## src/rtl/uart_pkg.sv

```systemverilog
// Shared UART definitions: FSM state encoding, frame constants and baud helper.
package uart_pkg;

    localparam logic [2:0] ST_IDLE   = 3'd0;
    localparam logic [2:0] ST_START  = 3'd1;
    localparam logic [2:0] ST_DATA   = 3'd2;
    localparam logic [2:0] ST_PARITY = 3'd3;
    localparam logic [2:0] ST_STOP   = 3'd4;
    localparam logic [2:0] ST_BRK    = 3'd5;

    localparam int DATA_BITS = 8;
    localparam int STOP_BITS = 1;

    // Rounded to the nearest clock so the bit period error stays below half a clock.
    function automatic int clks_per_bit(input int clk_hz, input int baud);
        return (clk_hz + baud / 2) / baud;
    endfunction

endpackage

```

## src/rtl/sync_2ff.sv

```systemverilog
// Two-flop synchroniser for a single asynchronous level; reset value is a parameter.
module sync_2ff #(
    parameter logic RST_VAL = 1'b1
) (
    input  logic clk,
    input  logic rst,
    input  logic i_d,
    output logic o_q
);

    logic r_meta;
    logic r_sync;

    // NOTE: sequential state uses non-blocking assignments so both flops sample the old values on the same edge.
    always_ff @(posedge clk) begin
        if (rst) begin
            r_meta <= RST_VAL;
            r_sync <= RST_VAL;
        end else begin
            r_meta <= i_d;
            r_sync <= r_meta;
        end
    end

    assign o_q = r_sync;

endmodule

```

## src/rtl/uart_rx_core.sv

```systemverilog
// UART receiver: 8N1 (or 8-bit + parity when UART_RX_PARITY_EN is defined), mid-bit sampling,
// one-byte holding register with ready / framing-error / overrun flags.
module uart_rx_core
    import uart_pkg::*;
#(
    parameter int CLKS_PER_BIT = 10417,
    parameter bit PAR_ODD      = 1'b0
) (
    input  logic                 clk,
    input  logic                 rst,
    input  logic                 rx,
    input  logic                 rd,
    output logic [DATA_BITS-1:0] rx_data,
    output logic                 rx_rdy,
    output logic                 ferr,
    output logic                 ovr,
`ifdef UART_RX_PARITY_EN
    output logic                 perr,
`endif
    output logic                 busy
);

    localparam int CNT_W = $clog2(CLKS_PER_BIT);
    localparam int IDX_W = $clog2(DATA_BITS);
    localparam logic [CNT_W-1:0] HALF_M1  = CNT_W'(CLKS_PER_BIT / 2 - 1);
    localparam logic [CNT_W-1:0] FULL_M1  = CNT_W'(CLKS_PER_BIT - 1);
    localparam logic [IDX_W-1:0] LAST_IDX = IDX_W'(DATA_BITS - 1);

    logic                 w_rxs;
    logic [2:0]           r_state;
    logic [CNT_W-1:0]     r_cnt;
    logic [IDX_W-1:0]     r_idx;
    logic [DATA_BITS-1:0] r_shift;
    logic                 r_stop;
    logic                 r_commit;
    logic [DATA_BITS-1:0] r_data;
    logic                 r_rdy;
    logic                 r_ferr;
    logic                 r_ovr;
`ifdef UART_RX_PARITY_EN
    logic                 r_par;
    logic                 r_perr;
`endif

    sync_2ff #(.RST_VAL(1'b1)) u_sync (
        .clk (clk),
        .rst (rst),
        .i_d (rx),
        .o_q (w_rxs)
    );

    always_ff @(posedge clk) begin
        if (rst) begin
            r_state  <= ST_IDLE;
            r_cnt    <= '0;
            r_idx    <= '0;
            r_shift  <= '0;
            r_stop   <= 1'b1;
            r_commit <= 1'b0;
            r_data   <= '0;
            r_rdy    <= 1'b0;
            r_ferr   <= 1'b0;
            r_ovr    <= 1'b0;
`ifdef UART_RX_PARITY_EN
            r_par    <= 1'b0;
            r_perr   <= 1'b0;
`endif
        end else begin
            r_commit <= 1'b0;

            case (r_state)
                ST_IDLE: begin
                    if (!w_rxs) begin
                        r_state <= ST_START;
                        r_cnt   <= '0;
                    end
                end
                ST_START: begin
                    if (r_cnt == HALF_M1) begin
                        r_cnt   <= '0;
                        r_idx   <= '0;
                        r_state <= w_rxs ? ST_IDLE : ST_DATA;
                    end else begin
                        r_cnt <= r_cnt + 1'b1;
                    end
                end
                ST_DATA: begin
                    if (r_cnt == FULL_M1) begin
                        r_cnt          <= '0;
                        r_shift[r_idx] <= w_rxs;
                        r_idx          <= r_idx + 1'b1;
                        if (r_idx == LAST_IDX) begin
`ifdef UART_RX_PARITY_EN
                            r_state <= ST_PARITY;
`else
                            r_state <= ST_STOP;
`endif
                        end
                    end else begin
                        r_cnt <= r_cnt + 1'b1;
                    end
                end
`ifdef UART_RX_PARITY_EN
                ST_PARITY: begin
                    if (r_cnt == FULL_M1) begin
                        r_cnt   <= '0;
                        r_par   <= w_rxs;
                        r_state <= ST_STOP;
                    end else begin
                        r_cnt <= r_cnt + 1'b1;
                    end
                end
`endif
                ST_STOP: begin
                    if (r_cnt == FULL_M1) begin
                        r_cnt    <= '0;
                        r_stop   <= w_rxs;
                        r_commit <= 1'b1;
                        r_state  <= w_rxs ? ST_IDLE : ST_BRK;
                    end else begin
                        r_cnt <= r_cnt + 1'b1;
                    end
                end
                // A held-low line must rise before another start bit is accepted.
                ST_BRK: begin
                    if (w_rxs) r_state <= ST_IDLE;
                end
                default: r_state <= ST_IDLE;
            endcase

            // Holding register: a commit beats a simultaneous read.
            if (r_commit) begin
                if (!r_rdy || rd) begin
                    r_data <= r_shift;
                    r_rdy  <= 1'b1;
                    r_ferr <= ~r_stop;
                    r_ovr  <= 1'b0;
`ifdef UART_RX_PARITY_EN
                    r_perr <= r_par ^ (^r_shift) ^ PAR_ODD;
`endif
                end else begin
                    r_ovr <= 1'b1;
                end
            end else if (rd && r_rdy) begin
                r_rdy  <= 1'b0;
                r_ferr <= 1'b0;
                r_ovr  <= 1'b0;
`ifdef UART_RX_PARITY_EN
                r_perr <= 1'b0;
`endif
            end
        end
    end

    assign rx_data = r_data;
    assign rx_rdy  = r_rdy;
    assign ferr    = r_ferr;
    assign ovr     = r_ovr;
    assign busy    = (r_state != ST_IDLE);
`ifdef UART_RX_PARITY_EN
    assign perr    = r_perr;
`endif

endmodule

```

## config.mk

```make
export PLATFORM = ihp-sg13g2
export DESIGN_NAME = uart_rx_core
export DESIGN_NICKNAME = d
export VERILOG_FILES = /design/src/rtl/uart_pkg.sv /design/src/rtl/sync_2ff.sv /design/src/rtl/uart_rx_core.sv
export SDC_FILE = /design/constraint.sdc
export NUM_CORES = 1
export LEC_CHECK = 0
export ABC_AREA = 1
export BUFFER_PORTS_ARGS = -buffer_cell sg13g2_buf_1
export CORE_UTILIZATION = 30
export CTS_BUF_LIST = sg13g2_buf_8
export CTS_CLUSTER_DIAMETER = 100
export DETAILED_ROUTE_END_ITERATION = 8
export GPL_ROUTABILITY_DRIVEN = 0
export PLACE_DENSITY = 0.55
export SETUP_SLACK_MARGIN = 0.2
export SLEW_MARGIN = 20
export SYNTH_ARGS = -nofsm -noshare
export SYNTH_HDL_FRONTEND = slang
export SYNTH_SLANG_ARGS = --single-unit
```

## constraint.sdc

```tcl
create_clock -name clk -period 1.34 [get_ports clk]
set_input_delay 0.067 -clock clk [delete_from_list [all_inputs] [get_ports clk]]
set_output_delay 0.067 -clock clk [all_outputs]
set_load 0.005 [all_outputs]
```

[After elaboration in Yosys (flattened, before gate mapping)]
Cells that the tools add are included.
Word-level totals
  word-level logic and storage cells: 77
  bits in latches: 0
  input port bits: 4
  bits in registers: 43
  output and inout port bits: 12
  RAM bits: 0
  memories: 0
  ROM bits: 0
Cells by class
  bitwise logic cells: 2
  multiplexer cells: 27
  order comparisons: 2
  shift-type cells: 0
  equality and inequality tests: 14
  divide/modulo/power cells: 0
  add/subtract/negate cells: 2
  multiply operators: 0
  reductions and logical operators: 18
Operator list (number)
  $mux 14: 3
  $pmux 14 s3: 1
  $mux 3: 9
  $pmux 3 s5: 1
  $add 14x1->14 const B: 1
  $eq 14x13->1 const B: 1
  $eq 14x14->1 const B: 1
  $ne 2x2->1 const B: 5
  $reduce_and 2->1: 5
  $eq 3x3->1 const B: 3
  $mux 1: 9
  $bwmux 8: 1
  $pmux 3 s2: 1
  $reduce_and 6->1: 1
  $reduce_bool 3->1: 2
  $lt 3x4->1 const B: 1
  $ne 2x1->1 const B: 2
  $reduce_bool 2->1: 2
  $reduce_or 2->1: 2
  $add 3x1->3 const B: 1
  $demux 1 s3: 1
  $eq 3x1->1 const B: 1
  $eq 3x2->1 const B: 1
  $ge 3x1->1 const B: 1
  other kinds (7): 9

[Longest topological paths before layout]
Gate-level depths: netlist (run 1).
  depth after elaboration: 5
  mapped depth: 11
  gate-level depth less buffers: 11

[By module]
From an unflattened synthesis (run 1), not the netlist that was laid out.
Unflattened totals
  cell total of the unflattened synthesis: 283
  area, all modules: 4129.5 um2
By module, submodules not included
  uart_rx_core: cells each 275, seq. area each 2008.5 um2, area each 3977.1 um2, times used 1
  sync_2ff: cells each 8, seq. area each 98.0 um2, area each 152.4 um2, times used 1

[Worst setup path after synthesis (run 1)]
No wires, ideal clock.
  kind: reg2reg
  start: register r_cnt[4]
  end: register r_shift[7]
  arrival: 0.996 ns
  stages on the path, launching flop included: 8
  buffers on the path: 0
  required time: 1.215 ns
  library setup time: 0.125 ns
  slack: 0.219 ns
  clock period less this slack: 1.121 ns
  cell sequence: dfrbpq_1 > inv_4 > nor4_2 > nand4_1 > nor3_2 > nand2b_2 > nor2_1 > nor3_2
On the way
  word-level cells in the longest chain between the ends: 2
Ends and longest elaborated chain
  from (decl): RTL line uart_rx_core.sv:31  | logic [CNT_W-1:0] r_cnt;
  from (signal assigned): RTL line uart_rx_core.sv:84  | r_cnt <= r_cnt + 1'b1;
  from (signal assigned): RTL line uart_rx_core.sv:100  | r_cnt <= r_cnt + 1'b1;
  from (signal assigned): RTL line uart_rx_core.sv:121  | r_cnt <= r_cnt + 1'b1;
  $eq 14x14->1: RTL line uart_rx_core.sv:88  | if (r_cnt == FULL_M1) begin
  $reduce_and 2->1 (no source line)
  to (signal, indexed assignment): RTL line uart_rx_core.sv:90  | r_shift[r_idx] <= w_rxs;
  to (decl): RTL line uart_rx_core.sv:33  | logic [DATA_BITS-1:0] r_shift;
No other way between the ends.
A chain may end at the register's enable or synchronous reset.

[Worst setup path in the final report (run 1)]
  start: register r_cnt[9]
  end: register r_state[1]
On the way
  word-level cells in the longest chain between the ends: 3
  elaborated cells between the ends (all ways): 6
  those cells by class: eq/ne: 5; reduce/logical: 1
Ends and longest elaborated chain
  $eq 14x14->1 or $eq 14x13->1 (tied branches): RTL line uart_rx_core.sv:88, uart_rx_core.sv:115, uart_rx_core.sv:79
  $ne 2x2->1 (no source line)
  $reduce_and 6->1 (no source line) *
  to (signal assigned): RTL line uart_rx_core.sv:82  | r_state <= w_rxs ? ST_IDLE : ST_DATA;
  to (signal assigned): RTL line uart_rx_core.sv:119  | r_state <= w_rxs ? ST_IDLE : ST_BRK;
  to (decl): RTL line uart_rx_core.sv:30  | logic [2:0] r_state;
Every way passes the cells marked *; elsewhere a longest branch is shown, timed or not.

==> results of run 1 <==
-- cells by family (layout without fill, tap and decap cells) --
logic type / after synthesis / count (layout) / share of synthesized area, %
simple gates: 140 / 140 / 30.4
buf+inv: 50 / 126 / 7.61
compound gates: 45 / 45 / 10.1
flops: 43 / 43 / 51.4
other cells: 1 / 43 / 0.177
xor+xnor: 1 / 1 / 0.354
-- synthesized netlist by cell type --
master and count:
nand4_1 5, nand3b_1 1, nor3_2 4, nor2_1 42, buf_1 4, nor3_1 20, nor4_2 1, nand2_1 26
nand2b_2 2, xnor2_1 1, a21oi_1 26, nor2b_2 1, inv_4 4, tiehi 1, nor2_2 5, nand3_1 17
a22oi_1 1, nor4_1 2, a21oi_2 1, o21ai_1 17, inv_2 4, buf_2 1, nand2_2 7, nor2b_1 3
dfrbpq_1 43, inv_1 37, and3_1 1, nand2b_1 3
-- cells in the final DEF, fill, tap and decap left out, types with 2 or more instances in the layout --
| cell | instances |
|---|---|
| nand2b_2 | 3 |
| buf_8 | 11 |
| nor3_2 | 8 |
| dfrbpq_2 | 16 |
| inv_2 | 7 |
| dfrbpq_1 | 27 |
| nor4_2 | 3 |
| nor2b_1 | 3 |
| nand2b_1 | 2 |
| inv_4 | 5 |
| a21oi_1 | 24 |
| tiehi | 43 |
| buf_2 | 8 |
| nor2_1 | 31 |
| nand4_1 | 5 |
| nor3_1 | 16 |
| buf_1 | 56 |
| o21ai_1 | 17 |
| inv_1 | 38 |
| a21oi_2 | 3 |
| nand3_1 | 17 |
| nand2_1 | 22 |
| nand2_2 | 11 |
| nor2_2 | 16 |
-- state kept, by name, summed over array words and instances (netlist names) --
register,cells
r_cnt,14
r_shift,8
rx_data,8
r_idx,3
r_state,3
ferr,1
ovr,1
r_commit,1
r_stop,1
rx_rdy,1
u_sync.o_q,1
u_sync.r_meta,1
-- per-layer routing --
metal | vias to the layer above | wire length (um) | part of all wire (%) | GRT usage [%]
Metal1 | 1138 | - | - | -
Metal2 | 838 | 4260 | 57 | 11.9
Metal3 | 39 | 2940 | 39 | 6.92
Metal4 | 2 | 257 | 3.4 | 0.0786
Metal5 | - | 4 | 0.054 | 0
-- critical path, cell delays in order (launching register included) --
cell	delay [ns]
dfrbpq_2	0.19
inv_4	0.03
nand2_2	0.07
nor3_2	0.09
nand4_1	0.14
buf_2	0.14
a21oi_2	0.13
nand2_2	0.11
o21ai_1	0.12
nor2_1	0.06
-- power breakdown --
part / switching, mW / internal, mW
logic: 0.383 / 0.227
registers: 0.0388 / 1.81
clock network: 0.340 / 0.504
total: 0.762 / 2.54
-- what timing repair did --
item,in CTS,in global routing
setup endpoints to repair,26,27
resized for setup,21,29
cloned,0,0
setup buffers,21,17
endpoints found under the hold margin,0,0
pin swaps,16,23
-- worst paths after layout --
kind / from / slack [ns] / endpoint
worst max-delay path: r_cnt[9] / 0.14 / r_state[1]
worst min-delay path: rx / 0.04 / u_sync.r_meta
worst max register to register: r_cnt[9] / 0.14 / r_state[1]
worst min register to register: u_sync.r_meta / 0.26 / u_sync.o_q
-- through the flow --
step	instance area (sq um)	total power [mW]
6_report	5310	3.30
5_1_grt	5310	3.47
4_1_cts	5050	3.23
3_5_place_dp	4580	2.29
3_3_place_gp	4580	2.29
2_1_floorplan	4410	2.18
-- area by class of cell --
cell class | instances | area share, %
Sequential cell | 43 | 40.2
Clock buffer | 9 | 4.00
Tie cell | 43 | 5.88
Clock inverter | 5 | 0.513
Timing Repair Buffer | 67 | 10.2
Inverter | 45 | 5.37
Multi-Input combinational cell | 186 | 33.8
==> impl_results.md, run 1 <==
* RSZ-0062 raised after global routing: true
* First-pass DRT Iterations at 4
* Synth Register Bits at 43
* Die height at 152 um
* Final std cells w/o fill at 398
* Unique masters post-synth at 28
* Clock sinks at 43
* Seq/Total Area, Yosys at 51.4%
* Width of the die at 152 um
* Relative slew slack at 92.5%
* CP arrival at 1.25 ns
* Buffers on Ports at 15
* Area of the multi-input gates at 0.00180 sq mm
* Largest area contributor in the netlist: dfrbpq_1
* # H-tree levels at 3
* DR iter-0 viols at 101
* Clock buffer depth at 2
* Post-DP HPWL at 5180 um
* Share of layout cells above drive strength 1 at 23.4%
* Drt drc at 0
* # IOs at 16
* Largest net degree at the start of global routing at 9
* Crit path time final at 1.20 ns
* Worst Tran Pin Value at 0.188 ns
* Critical Path Fanout Max at 5
* Antenna fix cells at 0
* Pleak at 509 nW
* Post-Place Cells at 346
* Element type at the critical path start: register
* # hold bufs at CTS at 0
* Worst Setup End Kind: register
* Worst Skew at 0.00333 ns
* Hold slack at 0.0432 ns
* Total number of yosys warnings at 1
* Initial antenna violation count at 0
* Row count at 30
* Cts bufs inserted at 9
* Worst Slack Setup Final at 0.144 ns
* Clock Pin Slew Worst Setup and Hold Paths at 0.03 ns
* Routed wire per std cell at 18.8 um
* Fin Setup TNS at 0 ns
* Critical path type: reg -> reg
* Dpl ws at 0.00603 ns
* Hold Path Class: in -> reg
* Status: completed
* Synth Cell Area at 0.00410 sq mm
* Vias in the first global route at 2,033
* FF+latch area at 0.00214 sq mm
* Total Wirelength at 7470 um
* CP required at 1.40 ns
* Mapped Avg Cell Area at 14.6 sq um
* Pins over their fanout limit at 0
* Synth top area share at 51.4%
* DR vias/cell at 5.07
* Area grow syn2layout at 29.5%
* Fin util at 40.1%
* Max-cap violations at 0
* Hold Fails Final Rpt at 0
* Worst skew pair latency at 0.17 ns
* Worst VDD drop at 5.69 mV
* Top post-synthesis cells by area: dfrbpq_1 51%, nor2_1 7.4%, a21oi_1 5.8%, inv_1 4.9%, nand2_1 4.6%
* PD cells at 622 mW/mm^2
* Tapcells at 0
* Hold path cells at 2
* Post-route ant nets at 0
* Fin crit share at 89.3%
* Global-route wire length before repair at 12,000 um
* Vias after detailed routing at 2,017
* Cells after Synth at 280
* # nets final at 399
* Core footprint at 0.0132 sq mm
* Die Area at 0.0231 sq mm
* Global-route usage over all layers at 4.58%
* CTS tree: done
* Initial core utilization at 31.0%
* Final setup viols at 0
* FMAX at 836 MHz
* GR Overflow Total at 0
* Root Driver: buf_8
* Fin. max-slew vios at 0
* Reg2Reg Depth at 9
* Fill count at 870
(Power assumes the default switching activity.)
==> run 2: changes to the inputs <==
--- a/config.mk
+++ b/config.mk
@@ -7,8 +7,8 @@
 export LEC_CHECK = 0
 export ABC_AREA = 1
 export BUFFER_PORTS_ARGS = -buffer_cell sg13g2_buf_1
+export CORE_MARGIN = 25
 export CORE_UTILIZATION = 30
-export CTS_BUF_LIST = sg13g2_buf_8
 export CTS_CLUSTER_DIAMETER = 100
 export DETAILED_ROUTE_END_ITERATION = 8
 export GPL_ROUTABILITY_DRIVEN = 0
==> impl_results.md, run 2 (same netlist as run 1, synthesis figures left out) <==
* Status: completed
* Cts bufs inserted at 9 (unchanged)
* Fin crit share at 91.4% (+2.1 points)
* Clock Pin Slew Worst Setup and Hold Paths at 0.05 ns (+0.02 ns)
* CP max stage delay at 0.21 ns (+0.02 ns)
* Largest Register: r_cnt
* Number of flip-flops in the largest register at 14 (unchanged)
* NetSw at 705 uW (-7.4%)
* Area grow syn2layout at 29.7%
* Internal at 2.27 mW (-11%)
* Flop pwr share at 61.9% (+6.0 points)
* Vias after detailed routing at 2,084 (+3.3%)
* FMAX at 817 MHz (-2.3%)
* Max-cap violations at 0 (unchanged)
* Hold slack at 0.0653 ns (+0.0221 ns)
* Combinational cell fraction of total power at 19.4% (+0.9 points)
* DR vias/cell at 5.18 (+2.3%)
* Relative slew slack at 91.8% (-0.69 points)
* # H-tree levels at 3 (unchanged)
* Routed wire per std cell at 18.3 um (-2.6%)
* Total Wirelength at 7350 um (-1.7%)
* Antenna fix cells at 0 (unchanged)
* Worst skew pair latency at 0.23 ns (+0.06 ns)
* Buffers on Ports at 15 (unchanged)
* Fin. max-slew vios at 0 (unchanged)
* CTS tree: done
* Post-DP HPWL at 5220 um (+0.80%)
* DR WL Metal4 at 202 um (-21%)
* Die Area at 0.0279 sq mm (+21%)
* PD cells at 559 mW/mm^2 (-10%)
* Crit path time final at 1.22 ns (+0.0277 ns)
* # nets final at 403 (+1.0%)
* Worst Setup End Kind: register
* Critical Path Fanout Max at 4 (-1)
* Row count at 30 (unchanged)
* Clock share of power at 18.7% (-6.9 points)
* Worst Skew at 0.00523 ns (+0.00190 ns)
* Crit-path cells: buf_8 > nand3_1 > nor2_2 > nand3_1 > nor2_2 > nand3_1 > nor2b_2 > nand3_1 > a21oi_2
* Root Driver: buf_4
* CP max-delay cell: dfrbpq_2
* Post-Place Cells at 349 (+0.87%)
* Pleak at 506 nW (-0.48%)
* Fill count at 851 (-2.2%)
* Most frequent cells in the layout: 56 x buf_1, 43 x tiehi, 41 x inv_1
* Worst Tran Pin Value at 0.206 ns (+0.0174 ns)
* WL Metal3 at 3240 um (+10%)
* Worst VDD drop at 7.31 mV (+29%)
* Global-route usage over all layers at 3.65% (-0.93 points)
* Hold Fails Final Rpt at 0 (unchanged)
* Clock sinks at 43 (unchanged)
* Final std cells w/o fill at 402 (+1.0%)
* Die height at 167 um (+9.9%)
* DR iter-0 viols at 84 (-17%)
* # IOs at 16 (unchanged)
* Element type at the critical path start: register
* Most common cell after layout, fill and taps aside: buf_1
* CP arrival at 1.34 ns (+0.09 ns)
* Vias in the first global route at 2,095 (+3.0%)
* Initial antenna violation count at 0 (unchanged)
* Hold Path Class: in -> reg
* Final setup viols at 0 (unchanged)
* Critical path type: reg -> reg
* Initial core utilization at 31.1% (+0.13 points)
* GR Overflow Total at 0 (unchanged)
* CP required at 1.45 ns (+0.05 ns)
* Core footprint at 0.0132 sq mm (-0.41%)
* Global-route wire length before repair at 11,900 um (-1.1%)
* Post-route ant nets at 0 (unchanged)
* Drt drc at 0 (unchanged)
* Clock buffer depth at 2 (unchanged)
* Switching share of power at 23.7% (+0.65 points)
* Width of the die at 167 um (+9.9%)
* CP most frequent cell: nand3_1
* Pins over their fanout limit at 0 (unchanged)
* RSZ-0062 raised after global routing: true
* Largest net degree at the start of global routing at 9 (unchanged)
* WL Metal2 at 3900 um (-8.5%)
* Tapcells at 0 (unchanged)
* First-pass DRT Iterations at 4 (unchanged)
* Overall Power at 2.97 mW (-10%)
* Fin Setup TNS at 0 ns (unchanged)
* Share of layout cells above drive strength 1 at 24.4% (+1.0 points)
[run 2: changes by cell type in the layout (fill, tap and decap cells not counted), sizes merged]
cell | previous run | this run
buf | 76 | 79
dlygate4sd3 | 0 | 1
[run 2: final timing paths]
| check | startpoint | end | slack, ns | cells past startpoint |
|---|---|---|---|---|
| max | r_cnt[4] | r_cnt[13] | 0.12 | 9 |
| min | rst | rx_rdy | 0.07 | 2 |
| max reg2reg | r_cnt[4] | r_cnt[13] | 0.12 | 9 |
| min reg2reg | u_sync.r_meta | u_sync.o_q | 0.27 | 1 |
[run 2: per-layer routing]
metal	global-route usage [%]	vias to the layer above	part of all wire (%)
Metal2	8.74	910	53
Metal1	-	1145	-
Metal4	0	0	2.7
Metal3	6.12	29	44
Metal5	0	-	0
[run 2: final cells by class]
cell class              instances  area [sq um]  share of cell area [%]
flip-flops and latches         43          2130                    40.1
multi-input cells             186          1820                    34.2
repair buffers                 71           619                    11.6
tie cells                      43           312                    5.87
inverters                      45           279                    5.25
clock buffers                   9           131                    2.46
clock inverters                 5          27.2                   0.512
[run 2: timing repair]
action	4_1_cts	5_1_grt
hold endpoints to repair	1	0
setup buffers	17	21
hold buffers	1	0
pin swaps	9	28
gates resized for setup	15	41
endpoints found under the setup margin	23	33
[run 2: worst max-delay path: cells and delay by family, from the launching register on]
kind | cells | cell delay [ns]
AND/OR/NAND/NOR | 7 | 0.74
flip-flops | 1 | 0.21
buffers and inverters | 1 | 0.08
AO/OA/AOI/OAI | 1 | 0.07
[run 2: power groups by stage]
stage	sequential, mW	combinational, mW	clock, mW
global route	1.84	0.649	0.643
finish	1.84	0.578	0.556
global placement	1.85	0.459	0
detailed placement	1.85	0.460	0
floorplan	1.84	0.331	0
CTS	1.83	0.496	0.588
[run 2: metrics by stage]
| step | worst slack [ns] | util, % | cell area [sq um] |
|---|---|---|---|
| 3_3_place_gp | 0.0738 | 34.9 | 4600 |
| 4_1_cts | 0.161 | 37.5 | 4940 |
| 3_5_place_dp | 0.0841 | 34.9 | 4600 |
| 2_1_floorplan | 0.219 | - | 4410 |
| 6_report | 0.116 | 40.4 | 5320 |
| 5_1_grt | 0.0179 | 40.4 | 5320 |
==> run 3: changes to the inputs <==
--- a/config.mk
+++ b/config.mk
@@ -8,11 +8,11 @@
 export ABC_AREA = 1
 export BUFFER_PORTS_ARGS = -buffer_cell sg13g2_buf_1
 export CORE_MARGIN = 25
-export CORE_UTILIZATION = 30
+export CORE_UTILIZATION = 45
 export CTS_CLUSTER_DIAMETER = 100
 export DETAILED_ROUTE_END_ITERATION = 8
 export GPL_ROUTABILITY_DRIVEN = 0
-export PLACE_DENSITY = 0.55
+export PLACE_DENSITY = 0.73
 export SETUP_SLACK_MARGIN = 0.2
 export SLEW_MARGIN = 20
 export SYNTH_ARGS = -nofsm -noshare
==> impl_results.md, run 3 (same netlist as run 1, synthesis figures left out) <==
* Die Area at 0.0212 sq mm (-24%)
* Worst Skew at 0.00849 ns (+0.00326 ns)
* Reg2Reg Depth at 9 (unchanged)
* Element type at the critical path start: register
* Most frequent cells in the layout: 54 x buf_1, 43 x tiehi, 38 x inv_1
* Max-cap violations at 0 (unchanged)
* Total Wirelength at 7650 um (+4.2%)
* Width of the die at 145 um (-13%)
* Critical Path Fanout Max at 6 (+2)
* Hold path cells at 2 (unchanged)
* Worst VDD drop at 4.45 mV (-39%)
* Initial core utilization at 47.8% (+17 points)
* Overall Power at 3.01 mW (+1.2%)
* Most common cell after layout, fill and taps aside: buf_1
* Core footprint at 0.00858 sq mm (-35%)
* Area grow syn2layout at 29.2%
* WL Metal3 at 3180 um (-2.0%)
* Vias in the first global route at 2,071 (-1.1%)
* Critical path type: reg -> reg
* Row count at 24 (-20%)
* Root Driver: buf_4
* CP max stage delay at 0.21 ns (about the same)
* GR Overflow Total at 0 (unchanged)
* RSZ-0062 raised after global routing: true
* Post-DP HPWL at 5070 um (-2.9%)
* Global-route wire length before repair at 11,800 um (-0.48%)
* Design Area, Final at 0.00530 sq mm (-0.38%)
* Placement Cell Area at 0.00457 sq mm (-0.83%)
* CP required at 1.44 ns (about the same)
* Initial antenna violation count at 0 (unchanged)
* Post-route ant nets at 0 (unchanged)
* Fin. max-slew vios at 0 (unchanged)
* # H-tree levels at 3 (unchanged)
* Cts bufs inserted at 9 (unchanged)
* # IOs at 16 (unchanged)
* First-pass DRT Iterations at 4 (unchanged)
* Clock buffer depth at 2 (unchanged)
* Largest Register: r_cnt
* Worst R2R Start: r_cnt[2]
* Relative slew slack at 91.8% (about the same)
* Clock sinks at 43 (unchanged)
* Max Used Layer: Metal4
* FMAX at 805 MHz (-1.4%)
* Hold Fails Final Rpt at 0 (unchanged)
* CTS tree: done
* Critical path launch point: r_cnt[2]
* Share of layout cells above drive strength 1 at 25.6% (+1.2 points)
* Hold Startpoint: rst
* DR WL Metal4 at 357 um (+77%)
* Tapcells at 0 (unchanged)
* Die height at 145 um (-13%)
* WL Metal2 at 4120 um (+5.6%)
* Global-route usage over all layers at 4.77% (+1.1 points)
* Vias after detailed routing at 2,109 (+1.2%)
* Largest net degree at the start of global routing at 9 (unchanged)
* Final setup viols at 0 (unchanged)
* Hold Path Class: in -> reg
* DR iter-0 viols at 144 (+71%)
* Pleak at 223 nW (-56%)
* Routed wire per std cell at 19.0 um (+4.2%)
* PD cells at 568 mW/mm^2 (+1.6%)
* Status: completed
* Crit-path cells: buf_2 > nor4_2 > nand4_1 > nor2_2 > nand2_2 > buf_2 > nor2_2 > nor2_1 > nor3_2
* Pins over their fanout limit at 0 (unchanged)
* Worst skew pair latency at 0.23 ns (about the same)
* Crit path time final at 1.24 ns (+0.0173 ns)
* # nets final at 403 (unchanged)
* Drt drc at 0 (unchanged)
* Fin Setup TNS at 0 ns (unchanged)
* DR vias/cell at 5.25 (+1.2%)
* CP arrival at 1.34 ns (about the same)
* Buffers on Ports at 15 (unchanged)
* CP max-delay cell: dfrbpq_2
* Clock Pin Slew Worst Setup and Hold Paths at 0.05 ns (about the same)
* Number of flip-flops in the largest register at 14 (unchanged)
* Worst Setup End Kind: register
* Antenna fix cells at 0 (unchanged)
* Hold slack at 0.0959 ns (+0.0307 ns)
* Fin crit share at 92.6% (+1.3 points)
* Worst Tran Pin Value at 0.206 ns (+0.000533 ns)
[run 3: changes by cell type in the layout (fill, tap and decap cells not counted), moves of 3 or more]
cell     previous run  this run
a21oi_1            21        24
a21oi_2             6         3
buf_2               8        13
inv_1              41        38
inv_2               4         8
nor3_1             15        11
nor3_2              9        13
[run 3: repair_timing]
action / CTS / global route
hold buffers: 1 / 0
endpoints found under the hold margin: 1 / 0
pin swaps: 10 / 26
endpoints found under the setup margin: 23 / 33
setup buffers: 16 / 27
gates resized for setup: 20 / 42
[run 3: worst paths after layout]
| check | end | slack [ns] |
|---|---|---|
| max reg2reg | r_shift[4] | 0.1 |
| max | r_shift[4] | 0.1 |
| min reg2reg | u_sync.o_q | 0.27 |
| min | ferr | 0.1 |
[run 3: per-layer routing]
layer / track usage [%] / up-vias
Metal5: 0 / -
Metal4: 0.256 / 0
Metal3: 7.59 / 58
Metal2: 11.7 / 911
Metal1: - / 1140
[run 3: final cells by class]
type / instances / area, sq um
tie cells: 43 / 312
flip-flops and latches: 43 / 2130
repair buffers: 71 / 588
clock buffers: 9 / 131
fillers: 485 / 3280
clock inverters: 5 / 27.2
multi-input cells: 186 / 1830
inverters: 45 / 281
[run 3: metrics by stage]
step	cells	utilization [%]	setup WS [ns]
floorplan	322	-	0.219
detailed placement	344	53.2	0.120
CTS	375	57.4	0.200
global route	402	61.8	0.0359
global placement	344	53.2	0.116
finish	402	61.8	0.0985
[run 3: worst max-delay path: cells and delay by family, from the launching register on]
kind,cells,cell delay [ns]
flops,1,0.21
simple gates,7,0.70
buf+inv,2,0.20
[run 3: report_power, final]
part           total [mW]  internal (mW)  switching [mW]
clock               0.556          0.258           0.298
sequential           1.84           1.80          0.0403
combinational       0.612          0.231           0.381
total                3.01           2.29           0.719
